The PDK used here is IHP SG13G2 with a modified .lib file: the timing, capacitance and power values were changed, while the .lef, .gds and wire RC files are unchanged. All results below are for the modified .lib, and differ from what the original PDK gives.

[src/rtl/decrypt_unit.sv]
// -----------------------------------------------------------------------------
// decrypt_unit
// Sequential decryption engine for 8-bit cipher bytes from the nibble-Feistel
// encryption datapath. One cipher byte is accepted per valid/ready handshake.
// The round function is recomputed from the cipher low nibble (which equals
// the plaintext low nibble) and the key snapshot taken at acceptance. The
// recovered plaintext byte is returned on a valid/ready output handshake.
//
// Ports:
//   clock       in   rising-edge clock
//   reset       in   synchronous active-high reset
//   key_in      in   [7:0] new key value
//   key_load    in   load key_in into the key register (any state)
//   in_valid    in   enc_in holds a cipher byte
//   in_ready    out  block can accept a byte (IDLE)
//   enc_in      in   [7:0] cipher byte {c_hi, c_lo}
//   out_valid   out  number_out holds a result
//   out_ready   in   consumer accepts the result
//   number_out  out  [7:0] recovered plaintext byte
//   busy        out  high while a block is in flight (CALC or OUT)
//   blk_count   out  [7:0] completed-block count (only with DECRYPT_CNT_EN)
//
// Configuration macro: DECRYPT_CNT_EN adds the completed-block counter and
// the blk_count port. Without it neither exists.
// -----------------------------------------------------------------------------
module decrypt_unit (
   input  logic       clock,
   input  logic       reset,
   input  logic [7:0] key_in,
   input  logic       key_load,
   input  logic       in_valid,
   output logic       in_ready,
   input  logic [7:0] enc_in,
   output logic       out_valid,
   input  logic       out_ready,
   output logic [7:0] number_out,
   output logic       busy
`ifdef DECRYPT_CNT_EN
   ,
   output logic [7:0] blk_count
`endif
);

   typedef enum logic [1:0] {
      ST_IDLE = 2'd0,
      ST_CALC = 2'd1,
      ST_OUT  = 2'd2
   } state_t;

   state_t     state_r;
   logic [7:0] key_r;
   logic [7:0] key_snap_r;
   logic [7:0] cipher_r;
   logic [7:0] plain_s;

   // Round function: expand the nibble, mix in the key, fold the halves and
   // add key bit 0; the carry out of the 4-bit sum is dropped.
   function automatic logic [3:0] round_f(input logic [3:0] lo, input logic [7:0] k);
      logic [7:0] e;
      logic [7:0] x;
      e = {lo[3], lo[0], lo[2], lo[1], lo[1], lo[0], lo[3], lo[2]};
      x = e ^ k;
      return x[7:4] + x[3:0] + {3'b000, k[0]};
   endfunction

   // Plaintext from the captured cipher byte; low nibble passes through.
   always_comb begin
      plain_s = {cipher_r[7:4] ^ round_f(cipher_r[3:0], key_snap_r), cipher_r[3:0]};
   end

   // Key register: loadable in every state, reset has priority.
   always_ff @(posedge clock) begin
      if (reset) begin
         key_r <= 8'h00;
      end else if (key_load) begin
         key_r <= key_in;
      end else begin
         key_r <= key_r;
      end
   end

   // Control FSM with registered handshake outputs and result register.
   always_ff @(posedge clock) begin
      if (reset) begin
         state_r    <= ST_IDLE;
         key_snap_r <= 8'h00;
         cipher_r   <= 8'h00;
         number_out <= 8'h00;
         out_valid  <= 1'b0;
         in_ready   <= 1'b1;
         busy       <= 1'b0;
      end else begin
         case (state_r)
            ST_IDLE: begin
               if (in_valid && in_ready) begin
                  // Snapshot uses the pre-edge key, so a simultaneous
                  // key_load only affects later blocks.
                  cipher_r   <= enc_in;
                  key_snap_r <= key_r;
                  in_ready   <= 1'b0;
                  busy       <= 1'b1;
                  state_r    <= ST_CALC;
               end else begin
                  state_r    <= ST_IDLE;
               end
            end
            ST_CALC: begin
               number_out <= plain_s;
               out_valid  <= 1'b1;
               state_r    <= ST_OUT;
            end
            ST_OUT: begin
               if (out_valid && out_ready) begin
                  out_valid <= 1'b0;
                  in_ready  <= 1'b1;
                  busy      <= 1'b0;
                  state_r   <= ST_IDLE;
               end else begin
                  state_r   <= ST_OUT;
               end
            end
            default: begin
               // Unreachable encoding: drop any block and return to IDLE.
               out_valid <= 1'b0;
               in_ready  <= 1'b1;
               busy      <= 1'b0;
               state_r   <= ST_IDLE;
            end
         endcase
      end
   end

`ifdef DECRYPT_CNT_EN
   // Completed-block counter, steps on each output handshake and wraps.
   always_ff @(posedge clock) begin
      if (reset) begin
         blk_count <= 8'h00;
      end else if (out_valid && out_ready) begin
         blk_count <= blk_count + 8'h01;
      end else begin
         blk_count <= blk_count;
      end
   end
`endif

endmodule

[config.mk]
export PLATFORM = ihp-sg13g2
export DESIGN_NAME = decrypt_unit
export DESIGN_NICKNAME = d
export VERILOG_FILES = /design/src/rtl/decrypt_unit.sv
export SDC_FILE = /design/constraint.sdc
export NUM_CORES = 1
export LEC_CHECK = 0
export CELL_PAD_IN_SITES_DETAIL_PLACEMENT = 1
export CELL_PAD_IN_SITES_GLOBAL_PLACEMENT = 2
export CORE_MARGIN = 24
export CORE_UTILIZATION = 30
export CTS_CLUSTER_DIAMETER = 150
export CTS_CLUSTER_SIZE = 7
export DETAILED_ROUTE_END_ITERATION = 7
export DONT_BUFFER_PORTS = 1
export LIB_FILES = /design/modified/sg13g2_stdcell_typ_1p20V_25C.lib
export PLACE_DENSITY_LB_ADDON = 0.12
export SYNTH_ARGS = -nofsm -noshare
export SYNTH_HDL_FRONTEND = slang
export SYNTH_SLANG_ARGS = --single-unit
[constraint.sdc]
create_clock -name clock -period 1.69 [get_ports clock]
set_input_delay 0.507 -clock clock [delete_from_list [all_inputs] [get_ports clock]]
set_output_delay 0.507 -clock clock [all_outputs]
set_load 0.01 [all_outputs]
[ihp-sg13g2_excerpts/config.mk]
# From ihp-sg13g2/config.mk (excerpt)
# The design's config.mk overrides what is set with ?=.
export DONT_USE_CELLS += \
sg13g2_lgcp_1 \
sg13g2_sighold \
sg13g2_slgcp_1 \
sg13g2_dfrbp_2
export IO_PLACER_V ?= Metal2
export IO_PLACER_H ?= Metal3
export MIN_ROUTING_LAYER    ?= Metal2
export MAX_ROUTING_LAYER    ?= Metal5
[ihp-sg13g2_excerpts/tech.lef]
# From ihp-sg13g2/lef/sg13g2_tech.lef (excerpt)
LAYER Metal1
  TYPE ROUTING ;
  DIRECTION HORIZONTAL ;
  PITCH 0.42 ;
  WIDTH 0.16 ;
END Metal1
LAYER Metal2
  TYPE ROUTING ;
  DIRECTION VERTICAL ;
  PITCH 0.48 ;
  WIDTH 0.20 ;
END Metal2
LAYER Metal3
  TYPE ROUTING ;
  DIRECTION HORIZONTAL ;
  PITCH 0.42 ;
  WIDTH 0.20 ;
END Metal3
LAYER Metal4
  TYPE ROUTING ;
  DIRECTION VERTICAL ;
  PITCH 0.48 ;
  WIDTH 0.20 ;
END Metal4
LAYER Metal5
  TYPE ROUTING ;
  DIRECTION HORIZONTAL ;
  PITCH 0.42 ;
  WIDTH 0.20 ;
END Metal5
# From ihp-sg13g2/lef/sg13g2_stdcell.lef (excerpt)
SITE CoreSite
  CLASS CORE ;
  SIZE 0.48 BY 3.78 ;
END CoreSite
[ihp-sg13g2_excerpts/setRC.tcl]
# From ihp-sg13g2/setRC.tcl (excerpt)
# Resistance in kohm and capacitance in pF, per um of wire. Final timing uses extracted values instead.
set_layer_rc -layer Metal2 -resistance 2.53519E-03 -capacitance 1.69121E-04
set_layer_rc -layer Metal3 -resistance 1.54329E-03 -capacitance 1.82832E-04
set_layer_rc -layer Metal4 -resistance 6.31424E-04 -capacitance 1.66454E-04
set_layer_rc -layer Metal5 -resistance 6.84051E-04 -capacitance 8.57431E-05
set_wire_rc -signal -resistance 2.07259E-03 -capacitance 1.73072E-04
set_wire_rc -clock -resistance 2.48603E-03 -capacitance 1.44812E-04
[ihp-sg13g2_excerpts/modified/cells.lib]
/* Modified .lib (not the original IHP SG13G2 values) */
/* An excerpt, not the whole library; the values are the modified ones that the flow read. It holds,
   for a selection of cell families, the type with the most instances after synthesis (run 1). Some
   cells of the worst setup path after synthesis (run 1) are included. Delay tables are given for
   some arcs of that path, cut to the rows and columns near its slews and loads. Further tables are
   examples, with their first few index points only. Everything else is left out. */
/* /design/modified/sg13g2_stdcell_typ_1p20V_25C.lib (modified) */
library (sg13g2_stdcell_typ_1p20V_25C) {
  delay_model : table_lookup;
  capacitive_load_unit (1,pf);
  leakage_power_unit : "1pW";
  time_unit : "1ns";
  voltage_unit : "1V";
  nom_voltage : 1.2;
  power_lut_template (POWER_7x7ds1) {
    variable_1 : input_transition_time;
    variable_2 : total_output_net_capacitance;
  }
  lu_table_template (TIMING_DELAY_7x7ds1) {
    variable_1 : input_net_transition;
    variable_2 : total_output_net_capacitance;
  }
  power_lut_template (passive_POWER_7x1ds1) {
    variable_1 : input_transition_time;
  }
  cell (sg13g2_a21oi_1) {
    area : 9.072;
    cell_leakage_power : 73.2653;
    pin (Y) {
      direction : "output";
      function : "!((A1*A2)+B1)";
      timing () {
        related_pin : "A1";
        timing_sense : negative_unate;
        timing_type : combinational;
        cell_rise (TIMING_DELAY_7x7ds1) {
          index_1 ("0.0186, 0.0966, 0.174");
          index_2 ("0.001, 0.0234");
          values ( \
            "0.0511321, 0.194786", \
            "0.0791861, 0.230167", \
            "0.0945429, 0.259913" \
          );
        }
      }
      internal_power () {
        related_pin : "B1";
        rise_power (POWER_7x7ds1) {
          index_1 ("0.0186, 0.0966, 0.174");
          index_2 ("0.001, 0.0234");
          values ( \
            "0.00284417, 0.00341164", \
            "0.00276878, 0.00309601", \
            "0.00296408, 0.00299893" \
          );
        }
      }
    }
    pin (A1) {
      direction : "input";
      capacitance : 0.00259197;
    }
    pin (A2) {
      direction : "input";
      capacitance : 0.00262256;
    }
    pin (B1) {
      direction : "input";
      capacitance : 0.00247533;
    }
  }
  cell (sg13g2_and2_1) {
    area : 9.072;
    cell_leakage_power : 57.7962;
    pin (X) {
      direction : "output";
      function : "(A*B)";
      timing () {
        related_pin : "B";
        timing_sense : positive_unate;
        timing_type : combinational;
        cell_rise (TIMING_DELAY_7x7ds1) {
          index_1 ("0.0966, 0.174, 0.3294, 0.6408");
          index_2 ("0.001, 0.0234, 0.039");
          values ( \
            "0.184225, 0.310259, 0.389259", \
            "0.222377, 0.350579, 0.429681", \
            "0.277408, 0.410179, 0.48914", \
            "0.35276, 0.499535, 0.577651" \
          );
        }
      }
    }
    pin (A) {
      direction : "input";
      capacitance : 0.00183064;
    }
    pin (B) {
      direction : "input";
      capacitance : 0.00182601;
    }
  }
  cell (sg13g2_buf_1) {
    area : 7.2576;
    cell_leakage_power : 48.5395;
    pin (X) {
      direction : "output";
      function : "A";
      timing () {
        related_pin : "A";
        timing_sense : positive_unate;
        timing_type : combinational;
        cell_rise (TIMING_DELAY_7x7ds1) {
          index_1 ("0.0186, 0.0966");
          index_2 ("0.001, 0.0234, 0.039");
          values ( \
            "0.0511919, 0.118774, 0.163658", \
            "0.0854635, 0.153705, 0.198661" \
          );
        }
      }
    }
    pin (A) {
      direction : "input";
      capacitance : 0.00219549;
    }
  }
  cell (sg13g2_dfrbpq_1) {
    area : 48.9888;
    cell_leakage_power : 296.099;
    pin (Q) {
      direction : "output";
      function : "IQ";
      timing () {
        related_pin : "CLK";
        timing_sense : non_unate;
        timing_type : rising_edge;
        cell_rise (TIMING_DELAY_7x7ds1) {
          index_1 ("0.0186, 0.0966, 0.174");
          index_2 ("0.001, 0.0234");
          values ( \
            "0.157875, 0.223772", \
            "0.195822, 0.262299", \
            "0.221748, 0.288102" \
          );
        }
      }
    }
    pin (CLK) {
      direction : "input";
      capacitance : 0.00279738;
      internal_power () {
        rise_power (passive_POWER_7x1ds1) {
          index_1 ("0.0186, 0.0966, 0.174");
          values ( \
            "0.0148027, 0.0142851, 0.0143204" \
          );
        }
      }
    }
    pin (D) {
      direction : "input";
      capacitance : 0.00143382;
    }
    pin (RESET_B) {
      direction : "input";
      capacitance : 0.00513753;
    }
    ff (IQ,IQN) {
      clear : "RESET_B'";
      clocked_on : "CLK";
      next_state : "D";
    }
  }
  cell (sg13g2_inv_1) {
    area : 5.4432;
    cell_leakage_power : 40.9521;
    pin (Y) {
      direction : "output";
      function : "!(A)";
      timing () {
        related_pin : "A";
        timing_sense : negative_unate;
        timing_type : combinational;
        cell_fall (TIMING_DELAY_7x7ds1) {
          index_1 ("0.0186, 0.0966");
          index_2 ("0.001, 0.0234");
          values ( \
            "0.0194861, 0.0707052", \
            "0.0388905, 0.115493" \
          );
        }
      }
    }
    pin (A) {
      direction : "input";
      capacitance : 0.00263805;
    }
  }
  cell (sg13g2_mux2_1) {
    area : 18.144;
    cell_leakage_power : 91.1454;
    pin (X) {
      direction : "output";
      function : "(!S*A0)+(S*A1)";
      timing () {
        related_pin : "A0";
        timing_sense : positive_unate;
        timing_type : combinational;
        cell_rise (TIMING_DELAY_7x7ds1) {
          index_1 ("0.0186, 0.0966");
          index_2 ("0.001, 0.0234");
          values ( \
            "0.143083, 0.270982", \
            "0.207401, 0.335903" \
          );
        }
      }
    }
    pin (A0) {
      direction : "input";
      capacitance : 0.00244688;
    }
    pin (A1) {
      direction : "input";
      capacitance : 0.00253846;
    }
    pin (S) {
      direction : "input";
      capacitance : 0.00444427;
    }
  }
  cell (sg13g2_nand2_1) {
    area : 7.2576;
    cell_leakage_power : 32.4982;
    pin (Y) {
      direction : "output";
      function : "!(A*B)";
      timing () {
        related_pin : "B";
        timing_sense : negative_unate;
        timing_type : combinational;
        cell_fall (TIMING_DELAY_7x7ds1) {
          index_1 ("0.0966, 0.174, 0.3294");
          index_2 ("0.001, 0.0234, 0.039");
          values ( \
            "0.0704394, 0.194771, 0.270843", \
            "0.087286, 0.231704, 0.311522", \
            "0.108953, 0.292151, 0.381959" \
          );
        }
      }
      internal_power () {
        related_pin : "B";
        rise_power (POWER_7x7ds1) {
          index_1 ("0.0186, 0.0966, 0.174");
          index_2 ("0.001, 0.0234");
          values ( \
            "0.00247441, 0.00266157", \
            "0.0022809, 0.00248889", \
            "0.00242848, 0.00241066" \
          );
        }
      }
    }
    pin (A) {
      direction : "input";
      capacitance : 0.00216445;
    }
    pin (B) {
      direction : "input";
      capacitance : 0.00223359;
    }
  }
  cell (sg13g2_nor2_1) {
    area : 7.2576;
    cell_leakage_power : 44.7787;
    pin (Y) {
      direction : "output";
      function : "!(A+B)";
    }
    pin (A) {
      direction : "input";
      capacitance : 0.00218929;
    }
    pin (B) {
      direction : "input";
      capacitance : 0.00210172;
    }
  }
  cell (sg13g2_nor3_1) {
    area : 9.072;
    pin (Y) {
      direction : "output";
      function : "!(A+B+C)";
      timing () {
        related_pin : "C";
        timing_sense : negative_unate;
        timing_type : combinational;
        cell_rise (TIMING_DELAY_7x7ds1) {
          index_1 ("0.0186, 0.0966");
          index_2 ("0.001, 0.0234, 0.039");
          values ( \
            "0.0791568, 0.3685, 0.565224", \
            "0.115096, 0.410861, 0.608357" \
          );
        }
      }
    }
    pin (A) {
      direction : "input";
      capacitance : 0.00216791;
    }
    pin (B) {
      direction : "input";
      capacitance : 0.00217603;
    }
    pin (C) {
      direction : "input";
      capacitance : 0.00208711;
    }
  }
  cell (sg13g2_o21ai_1) {
    area : 9.072;
    cell_leakage_power : 73.4512;
    pin (Y) {
      direction : "output";
      function : "!((A1+A2)*B1)";
      timing () {
        related_pin : "A1";
        timing_sense : negative_unate;
        timing_type : combinational;
        cell_rise (TIMING_DELAY_7x7ds1) {
          index_1 ("0.0186, 0.0966, 0.174");
          index_2 ("0.001, 0.0234");
          values ( \
            "0.111625, 0.373457", \
            "0.159232, 0.427573", \
            "0.190186, 0.473888" \
          );
        }
      }
    }
    pin (A1) {
      direction : "input";
      capacitance : 0.00249495;
    }
    pin (A2) {
      direction : "input";
      capacitance : 0.00247204;
    }
    pin (B1) {
      direction : "input";
      capacitance : 0.00237513;
    }
  }
  cell (sg13g2_or2_1) {
    area : 9.072;
    cell_leakage_power : 78.1286;
    pin (X) {
      direction : "output";
      function : "(A+B)";
      timing () {
        related_pin : "A";
        timing_sense : positive_unate;
        timing_type : combinational;
        cell_rise (TIMING_DELAY_7x7ds1) {
          index_1 ("0.0186, 0.0966, 0.174");
          index_2 ("0.001, 0.0234, 0.039");
          values ( \
            "0.077786, 0.168831, 0.228768", \
            "0.129072, 0.220839, 0.280849", \
            "0.162146, 0.255112, 0.315066" \
          );
        }
      }
    }
    pin (A) {
      direction : "input";
      capacitance : 0.0017775;
    }
    pin (B) {
      direction : "input";
      capacitance : 0.00165393;
    }
  }
  cell (sg13g2_tiehi) {
    area : 7.2576;
    cell_leakage_power : 27.8717;
    pin (L_HI) {
      direction : "output";
      function : "1";
    }
  }
  cell (sg13g2_xnor2_1) {
    area : 14.5152;
    cell_leakage_power : 149.971;
    pin (Y) {
      direction : "output";
      function : "!(A^B)";
      timing () {
        related_pin : "A";
        timing_sense : non_unate;
        timing_type : combinational;
        cell_rise (TIMING_DELAY_7x7ds1) {
          index_1 ("0.0186, 0.0966");
          index_2 ("0.001, 0.0234, 0.039");
          values ( \
            "0.0957371, 0.32809, 0.486371", \
            "0.144211, 0.384706, 0.543627" \
          );
        }
      }
    }
    pin (A) {
      direction : "input";
      capacitance : 0.00579044;
    }
    pin (B) {
      direction : "input";
      capacitance : 0.00524096;
    }
  }
}
# results with the modified .lib
# == Word-level counts from Yosys, hierarchy flattened ==
# Index checks and enable logic that the tools add are counted.
# word_totals
reg_bits,37
latchBits,0
ramBits,0
mem_bits_ro,0
inputBits,21
out_inout_bits,11
word_cells,34
mem_count,0
# op_classes
addsub,2
multipliers,0
div,0
n_lt_le_gt_ge,0
n_eq_ne,4
n_shift,0
muxes,10
bitwise_logic,4
n_reduce_logical,6
# ops
operator,n
1-bit one-hot mux with 3 select lines,3
8-bit bitwise XOR,1
2-bit one-hot mux with 3 select lines,1
1-bit two-way mux,5
4-bit by 1-bit adder with 4-bit output,1
4-bit adder,1
"2-bit != test, second input constant",2
2-bit AND reduction,2
4-bit bitwise XOR,1
3-bit AND reduction,1
"2-bit by 1-bit equality test with 1-bit output, second input constant",1
"2-bit equality test, second input constant",1
1-bit logical AND,2
2-bit logical NOT,1
2-bit two-way mux,1
1-bit NOT,2

# == Longest topological paths before layout ==
# Gate-level depths: netlist (run 1).
# logic_depth
word_depth,4
ltp_mapped,7
mapped_depth_nobuf,5

# == Worst setup path before layout (run 1) ==
# OpenSTA, ideal clock, no wires.
# synth_timing
path_kind,input-to-reg
from,in in_valid
to,reg cipher_r[0]
setup_time_ns,0.128
arrival_time_ns,1.305
t_required_ns,1.562
path_slack_ns,0.256
cell_stages,7
n_path_buf,2
cell_sequence,inv_1 > nor3_1 > and2_1 > buf_1 > buf_1 > nand2_1 > a21oi_1
# synth_between
elab_chain_len,2
# synth_lines
item,line,text
start: declaration,31,"input logic in_valid,"
1-bit logical AND,95,if (in_valid && in_ready) begin
2-bit AND reduction (no source line),-,
end signal: assignment,98,cipher_r <= enc_in;
end: declaration,53,logic [7:0] cipher_r;
# Every way passes these cells.
# A chain may end at the register's enable or synchronous reset.

# == Worst setup path in the final report (run 1) ==
# layout_timing
from,reg cipher_r[3]
to,reg number_out[7]
# layout_between
elab_chain_len,4
# layout_lines
item,line,text
8-bit bitwise XOR,62,x = e ^ k;
4-bit adder,63,"return x[7:4] + x[3:0] + {3'b000, k[0]};"
4-bit by 1-bit adder with 4-bit output,63,
4-bit bitwise XOR,68,"plain_s = {cipher_r[7:4] ^ round_f(cipher_r[3:0], key_snap_r), cipher_r[3:0]};"
end signal: assignment,108,number_out <= plain_s;
end: declaration,36,"output logic [7:0] number_out,"
# Every way passes these cells.

# == Use of the excerpt's cells after synthesis (run 1) ==
# synth_cells_by_type
cell,n,area_um2
nand2_1,52,377.4
dfrbpq_1,37,1812.6
a21oi_1,35,317.5
xnor2_1,11,159.7
nor2_1,9,65.3
o21ai_1,7,63.5
buf_1,6,43.5
inv_1,5,27.2
nor3_1,3,27.2
mux2_1,1,18.1
and2_1,1,9.1
or2_1,1,9.1
tiehi,1,7.3
types not in the excerpt (11),30,315.6
total,199,3253.1

# == Slew, load and delay along the worst setup path after synthesis (run 1) ==
# OpenSTA, ideal clock, no wires.
# synth_launch
path_kind,input-to-reg
input_arrival_ns,0.5070
# synth_arcs
cell,pins,edges,input_transition_ns,fanout,load_cap_pF,arc_delay_ns
inv_1,A to Y,rise to fall,0.0000,1,0.0020,0.0169
nor3_1,C to Y,fall to rise,0.0096,3,0.0068,0.1491
and2_1,B to X,rise to rise,0.1802,1,0.0022,0.2316
buf_1,A to X,rise to rise,0.0499,7,0.0162,0.1108
buf_1,A to X,rise to rise,0.0777,10,0.0232,0.1447
nand2_1,B to Y,rise to fall,0.1063,1,0.0026,0.0817
a21oi_1,A1 to Y,fall to rise,0.0444,1,0.0014,0.0632
# synth_capture
arrival_time_ns,1.3051
t_required_ns,1.5616
path_slack_ns,0.2565

# results with the modified .lib
==> results.toml, run 1 <==
[die]
io_pins = 32
die_width_um = 152
die_y_um = 152
start_util = 0.319
taps = 0
die-area_um2 = 23100
core_region_area_um2 = 10200
rows = 26

[grt]
grt_pass1_wl_um = 9790
grt_max_degree = 37
grt_pass1_vias = 1460
gr-total-overflow = 0
use_metal2 = 0.104
antenna_found_initial = 0
grtUsageTotal = 0.0393
globalRoutemetal4Util = 0
grt_use_metal3 = 0.0583
grt.busiest_layer = "Metal2"

[clocking]
clkTransAtPathRegs_ns = 0.04
cts_tree = "done"
cts-htree-levels = 3
postCtsResizedCells = 0
postCtsSetupBuffers = 0
ctsHoldBuffers = 0
cts_sinks = 37
cts-root-buf = "buf_4"
worst_skew_pair.late_latency_ns = 0.23
cts_buffers = 9
ctsLongestPathBuffers = 2

[placed_design]
dp_hpwl_um = 4890
portBuffers = 0
gp_congestion = 0.489
dpl.cell_count = 234

[drt]
vias = 1345
ant_nets = 0
drt-metal2-wl_um = 3490
dr.pass1.iters = 4
routedWlPerCell_um = 25.1
dr_wl_metal3_um = 2660
drc = 0
drt-total-wl_um = 6190
via_per_inst = 5.45
metal4_wirelength_um = 44
first_iter_violations = 63

[finish]
diodes = 0
nets = 267
drive_gt1_frac = 0.0486
final_cells = 247
syn_to_final_growth_pct = 12.2

[yosys]
synthDistinctLibCells = 24
synth-seq-area-share = 0.557
netlist_area_um2 = 3250
ys_seq_elements = 37
yosys_warnings = 1
synth_area_per_cell_um2 = 16.3
netlist_instances = 199

[worst_setup_path]
start_kind = "register"
ff2ff_setup_slack_ns = 0.20
worstSetupPathType = "reg -> reg"
cp-end-kind = "register"
worstPathArrival_ns = 1.60
cp.required_ns = 1.80
crit_fanout = 4

[sta]
rsz0062_at_grt = "no"
min_period_ns = 1.49
max-slew-margin-rel = 0.884
tns_ns = 0
min_period_over_period = 0.879
setup_viol = 0
clock_skew_ns = 0.00437
hold_viol = 0
worstMarginPinSlew_ns = 0.291
holdWs_ns = 0.299
fmax_ghz = 0.673
drv_fanout = 0
slew_violations = 0

[job]
drv_cap = 0

[power]
leakagePower_nw = 192
ir_drop_mv = 3.66
power.density_nw_per_um2 = 625

[status]
outcome = "finished clean"

[hold_path]
min_path_type = "reg -> reg"
[final timing paths]
kind	from	end	cells past startpoint
min	key_r[4]	key_snap_r[4]	2
max	cipher_r[3]	number_out[7]	5
min reg2reg	key_r[4]	key_snap_r[4]	2
max reg2reg	cipher_r[3]	number_out[7]	5
[synth_stat cells]
cell      number  share of area
a22oi_1        2         0.0067
nand3_1        1         0.0028
and2_1         1         0.0028
xor2_1         2         0.0089
o21ai_1        7          0.020
buf_2          1         0.0028
nand2_2        1         0.0033
nand4_1        1         0.0033
nor3_1         3         0.0084
a221oi_1       2         0.0089
tiehi          1         0.0022
or2_1          1         0.0028
xnor2_1       11          0.049
buf_1          6          0.013
nand2b_1      12          0.033
inv_1          5         0.0084
a21oi_1       35          0.098
mux2_1         1         0.0056
nor2_1         9          0.020
nand3b_1       1         0.0039
buf_4          2         0.0089
dfrbpq_1      37           0.56
nand2_1       52           0.12
nor2b_1        5          0.014
[cell type report]
class | count | area [um^2]
Clock inverter | 3 | 16.3
Timing Repair Buffer | 9 | 68.9
Sequential cell | 37 | 1810
Tie cell | 37 | 269
Fill cell | 753 | 6540
Inverter | 5 | 27.2
Multi-Input combinational cell | 147 | 1320
Clock buffer | 9 | 131
[placed cells by master, fill, tap and decap left out]
| master | count |
|---|---|
| a21oi_1 | 35 |
| a22oi_1 | 2 |
| dfrbpq_1 | 37 |
| nand4_1 | 1 |
| xnor2_1 | 11 |
| nor2b_1 | 5 |
| buf_4 | 9 |
| nor3_1 | 3 |
| a221oi_1 | 2 |
| buf_1 | 7 |
| or2_1 | 1 |
| mux2_1 | 1 |
| xor2_1 | 2 |
| inv_1 | 8 |
| buf_2 | 2 |
| nand2b_1 | 12 |
| nand2_2 | 1 |
| nand2_1 | 52 |
| nand3_1 | 1 |
| tiehi | 37 |
| nor2_1 | 9 |
| nand3b_1 | 1 |
| and2_1 | 1 |
| o21ai_1 | 7 |
[sequential cells by signal, indices dropped and copies added, names as in the netlist]
register,count
number_out,8
out_valid,1
state_r,2
cipher_r,8
key_snap_r,8
key_r,8
in_ready,1
busy,1
[where the power goes]
group	internal [mW]	switching [mW]	total (mW)
sequential	1.66	0.0267	1.69
clock	0.248	0.203	0.451
combinational	0.0759	0.0677	0.144
total	1.98	0.297	2.28
[through the flow]
| stage | utilization | instance area, um^2 | setup WS, ns | power, mW |
|---|---|---|---|---|
| finish | 0.358 | 3650 | 0.204 | 2.28 |
| global route | 0.358 | 3650 | 0.0336 | 2.36 |
| CTS | 0.357 | 3640 | 0.122 | 2.30 |
| detailed placement | 0.343 | 3490 | 0.139 | 1.85 |
| global placement | 0.343 | 3490 | 0.175 | 1.84 |
| floorplan | - | 3510 | 0.256 | 1.82 |
[routing by layer]
metal,up-vias,share of wire
Metal2,586,0.56
Metal5,-,0
Metal3,13,0.43
Metal4,0,0.0071
Metal1,746,-
[worst max-delay path, stage by stage (launching register included)]
cell and delay (ns):
dfrbpq_1 0.25, xnor2_1 0.28, xnor2_1 0.33, xnor2_1 0.26, nand4_1 0.17, nand3b_1 0.07
[cell families (layout without fill, tap and decap cells)]
logic type / after synthesis / after routing / synth area share
other cells: 1 / 37 / 0.00223
simple gates: 87 / 87 / 0.211
buf+inv: 14 / 26 / 0.0335
mux: 1 / 1 / 0.00558
compound gates: 46 / 46 / 0.133
xor+xnor: 13 / 13 / 0.0580
flops: 37 / 37 / 0.557
Power figures use the tool's default switching activity.
==> run 2, diff against run 1 <==
--- a/config.mk
+++ b/config.mk
@@ -5,6 +5,7 @@
 export SDC_FILE = /design/constraint.sdc
 export NUM_CORES = 1
 export LEC_CHECK = 0
+export CAP_MARGIN = 5
 export CELL_PAD_IN_SITES_DETAIL_PLACEMENT = 1
 export CELL_PAD_IN_SITES_GLOBAL_PLACEMENT = 2
 export CORE_MARGIN = 24
@@ -14,7 +15,7 @@
 export DETAILED_ROUTE_END_ITERATION = 7
 export DONT_BUFFER_PORTS = 1
 export LIB_FILES = /design/modified/sg13g2_stdcell_typ_1p20V_25C.lib
-export PLACE_DENSITY_LB_ADDON = 0.12
+export PLACE_DENSITY = 0.67
 export SYNTH_ARGS = -nofsm -noshare
 export SYNTH_HDL_FRONTEND = slang
 export SYNTH_SLANG_ARGS = --single-unit
# results with the modified .lib
==> run 2 against run 1 <==
Net effect:
- wire length decreased by 3.1%
- clock skew is 0.0012 ns higher
- register-to-register slack gained 0.03 ns
- sequential cell count did not move
- final area increased by 0.35%
- critical path type unchanged
- largest cell class unchanged
- largest power group unchanged
==> results.toml, run 2 (synthesized netlist as in run 1, its figures left out) <==
[grt]
grt_pass1_wl_um = 9730
gr-total-overflow = 0
antenna_found_initial = 0
grt_max_degree = 37
grt_pass1_vias = 1526
grtUsageTotal = 0.0386

[finish]
nets = 269
multi_input_area_um2 = 1320
drive_gt1_frac = 0.0442
seqCellArea_um2 = 1810
final_cell_area_um2 = 3660
final_util = 0.359
final_cells = 249
diodes = 0
final_common_cell = "nand2_1"
fillers = 732
final_cell_mix = "nand2_1, dfrbpq_1, tiehi"
syn_to_final_growth_pct = 12.5

[placed_design]
gp_congestion = 0.488
dpl.cell_count = 237
postPlaceCellArea_um2 = 3510
post-place-ws_ns = 0.161
dp_hpwl_um = 4540
portBuffers = 0

[clocking]
clkTransAtPathRegs_ns = 0.04
cts_tree = "done"
ctsLongestPathBuffers = 2
worst_skew_pair.late_latency_ns = 0.24
postCtsResizedCells = 0
cts-root-buf = "buf_4"
cts_sinks = 37
cts-htree-levels = 3
postCtsSetupBuffers = 0
cts_buffers = 9
ctsHoldBuffers = 0

[worst_setup_path]
cpMostUsedCell = "a21oi_1"
ff2ff_path_depth = 6
slowest_stage = "mux2_1"
cp.required_ns = 1.81
cpPeakStageDelay_ns = 0.36
r2r_end = "number_out[6]"
start_kind = "register"
worstPathArrival_ns = 1.57
worstSetupPathType = "reg -> reg"
cp-end-kind = "register"
crit_fanout = 4
ff2ff_setup_slack_ns = 0.24
worst-path-buf-inv = 1
r2r_start = "cipher_r[1]"
crit_family = "compound AO/OA/AOI/OAI gates"
crit_chain = "xnor2_1 -> buf_1 -> a21oi_1 -> o21ai_1 -> mux2_1 -> a21oi_1"

[drt]
ant_nets = 0
drt-total-wl_um = 6000
dr_wl_metal3_um = 2970
drc = 0
first_iter_violations = 48
routedWlPerCell_um = 24.1
vias = 1322
dr.pass1.iters = 4
metal4_wirelength_um = 21
drt-metal2-wl_um = 3010
via_per_inst = 5.31

[die]
die-area_um2 = 23100
die_width_um = 152
die_y_um = 152
start_util = 0.319
io_pins = 32
rows = 26
taps = 0
core_region_area_um2 = 10200

[sta]
min_period_over_period = 0.859
holdWs_ns = 0.301
hold_viol = 0
rsz0062_at_grt = "no"
drv_fanout = 0
min_period_ns = 1.45
tns_ns = 0
slew_violations = 0
max-slew-margin-rel = 0.889
worstMarginPinSlew_ns = 0.278
setup_viol = 0
worst_slack_ns = 0.238
fmax_ghz = 0.689
clock_skew_ns = 0.00553

[power]
swShare = 0.132
p_sw_uw = 300
clkPwrFrac = 0.199
power.density_nw_per_um2 = 624
cellInternalPower_mw = 1.98
seqPwrFrac = 0.738
leakagePower_nw = 193
finalPower_mw = 2.28
ir_drop_mv = 7.07
pwr-share-comb = 0.063

[status]
outcome = "finished clean"

[hold_path]
min_path_type = "reg -> reg"
whs_endpoint = "key_snap_r[3]"
holdPathStages = 2
min_from = "key_r[3]"

[job]
drv_cap = 0
-- run 2: worst max path at each step --
stage | endpoint | cells past startpoint | startpoint
finish | number_out[6] | 6 | cipher_r[1]
detailed placement | cipher_r[6] | 6 | in_valid
CTS | number_out[6] | 6 | cipher_r[1]
global route | number_out[6] | 6 | cipher_r[1]
floorplan | cipher_r[0] | 7 | in_valid
global placement | key_snap_r[3] | 6 | in_valid
-- run 2: power groups by stage --
stage | registers [mW] | clock network [mW] | logic [mW]
after floorplan | 1.70 | 0 | 0.123
after global placement | 1.71 | 0 | 0.146
after detailed placement | 1.71 | 0 | 0.146
after CTS | 1.69 | 0.474 | 0.147
after global routing | 1.69 | 0.513 | 0.166
final | 1.68 | 0.455 | 0.144
-- run 2: cell type report --
cell class                 instances  share of cell area
multi-input combinational        147               0.362
tie                               37              0.0733
sequential                        37               0.495
inverter                           5             0.00743
clock inverter                     3             0.00446
clock buffer                       9              0.0357
timing repair buffer              11              0.0223
-- run 2: worst register-to-register path, stage delays in order (launching register included) --
cell and delay, ns:
dfrbpq_1 0.23, xnor2_1 0.21, buf_1 0.15, a21oi_1 0.09
o21ai_1 0.20, mux2_1 0.36, a21oi_1 0.09
-- run 2: routing by layer --
metal | vias up | share of wire | track usage
Metal4 | 0 | 0.0035 | 0
Metal2 | 568 | 0.50 | 0.0919
Metal1 | 749 | - | -
Metal3 | 5 | 0.49 | 0.0653
Metal5 | - | 0 | 0
==> run 3, diff against run 2 <==
--- a/config.mk
+++ b/config.mk
@@ -8,7 +8,6 @@
 export CAP_MARGIN = 5
 export CELL_PAD_IN_SITES_DETAIL_PLACEMENT = 1
 export CELL_PAD_IN_SITES_GLOBAL_PLACEMENT = 2
-export CORE_MARGIN = 24
 export CORE_UTILIZATION = 30
 export CTS_CLUSTER_DIAMETER = 150
 export CTS_CLUSTER_SIZE = 7
# results with the modified .lib
==> run 3 against run 2 <==
Net effect:
- sequential cell count stayed put
- sequential share of layout area is 0.49 points lower
- global-route usage is 0.54 points higher
- largest power group unchanged
- worst setup slack worse by 0.038 ns
- clock skew hardly changed
- final area is 0.99% higher
- register-to-register slack worse by 0.04 ns
- fmax is 2.5% lower
==> results.toml, run 3 (synthesized netlist as in run 1, its figures left out) <==
[worst_setup_path]
crit_cells = 6
cpPeakStageDelay_ns = 0.32
ff2ff_path_depth = 6
worstPathArrival_ns = 1.60
crit_family = "XOR/XNOR gates"
worst-path-buf-inv = 1
crit_chain = "buf_1 -> xnor2_1 -> xnor2_1 -> xnor2_1 -> nand4_1 -> nand3b_1"
worstSetupPathType = "reg -> reg"
start_kind = "register"
cp.required_ns = 1.80
slowest_stage = "xnor2_1"
cpMostUsedCell = "xnor2_1"
cp-end-kind = "register"
crit_fanout = 3

[clocking]
worst_skew_pair.late_latency_ns = 0.23
cts_tree = "done"
ctsLongestPathBuffers = 2
ctsHoldBuffers = 0
postCtsResizedCells = 0
cts-htree-levels = 3
clkTransAtPathRegs_ns = 0.04
postCtsSetupBuffers = 0
cts_sinks = 37
cts-root-buf = "buf_4"
cts_buffers = 9

[placed_design]
gp_congestion = 0.462
postPlaceCellArea_um2 = 3550
dp_hpwl_um = 4270
portBuffers = 0
dpl.cell_count = 239

[grt]
grt_pass1_vias = 1502
grtUsageTotal = 0.0440
grt_max_degree = 37
gr-total-overflow = 0
antenna_found_initial = 0
grt_pass1_wl_um = 9190

[finish]
syn_to_final_growth_pct = 13.7
final_common_cell = "nand2_1"
final_cells = 251
fillers = 762
seqCellArea_um2 = 1810
diodes = 0
multi_input_area_um2 = 1320
drive_gt1_frac = 0.0478
nets = 271
final_util = 0.349
final_cell_mix = "nand2_1, dfrbpq_1, tiehi"
final_cell_area_um2 = 3700

[drt]
routedWlPerCell_um = 22.6
vias = 1339
drc = 0
drt-total-wl_um = 5670
first_iter_violations = 44
via_per_inst = 5.33
ant_nets = 0
dr.pass1.iters = 3

[sta]
setup_viol = 0
slew_violations = 0
fmax_ghz = 0.671
holdWs_ns = 0.294
hold_viol = 0
clock_skew_ns = 0.00518
rsz0062_at_grt = "no"
tns_ns = 0
min_period_over_period = 0.882
worstMarginPinSlew_ns = 0.322
max-slew-margin-rel = 0.872
drv_fanout = 0
min_period_ns = 1.49

[power]
ir_drop_mv = 16.9
power.density_nw_per_um2 = 618
leakagePower_nw = 204

[die]
die_y_um = 139
die_width_um = 139
io_pins = 32
rows = 27
core_region_area_um2 = 10600
die-area_um2 = 19400
taps = 0
start_util = 0.307

[job]
drv_cap = 0

[status]
outcome = "finished clean"

[hold_path]
min_path_type = "reg -> reg"
holdPathStages = 2
-- run 3: cell types whose count changed in the layout (fill, tap and decap cells not counted) --
cell	change
buf_1	+1
buf_8	+1
buf_2	-1
buf_4	+1
-- run 3: final timing paths --
check | from | to | slack (ns)
worst max register to register | cipher_r[3] | number_out[7] | 0.20
worst min register to register | key_r[7] | key_snap_r[7] | 0.29
worst min-delay path | key_r[7] | key_snap_r[7] | 0.29
worst max-delay path | cipher_r[3] | number_out[7] | 0.20
-- run 3: worst min-delay path, delay by kind of cell, from the launching register on --
family	cells	cell delay [ns]
flops	1	0.18
compound gates	1	0.05
simple gates	1	0.04
-- run 3: layout make-up --
type	count	share of cell area
clock buffers	9	0.0353
clock inverters	3	0.00442
inverters	5	0.00736
multi-input cells	147	0.358
flip-flops and latches	37	0.490
tie cells	37	0.0726
repair buffers	13	0.0319
-- run 3: layer usage --
| metal | GRT usage | up-vias | wire (um) |
|---|---|---|---|
| Metal1 | - | 753 | - |
| Metal2 | 0.110 | 584 | 3180 |
| Metal3 | 0.0707 | 2 | 2480 |
| Metal4 | 0 | 0 | 6 |
| Metal5 | 0 | - | 0 |
-- run 3: through the flow --
step,power [mW],worst slack (ns)
finish,2.29,0.200
global route,2.37,0.0390
CTS,2.31,0.186
detailed placement,1.86,0.111
global placement,1.86,0.163
floorplan,1.82,0.256
-- run 3: power by group --
group | switching (mW) | internal [mW]
combinational | 0.0712 | 0.0841
clock | 0.200 | 0.248
sequential | 0.0224 | 1.66
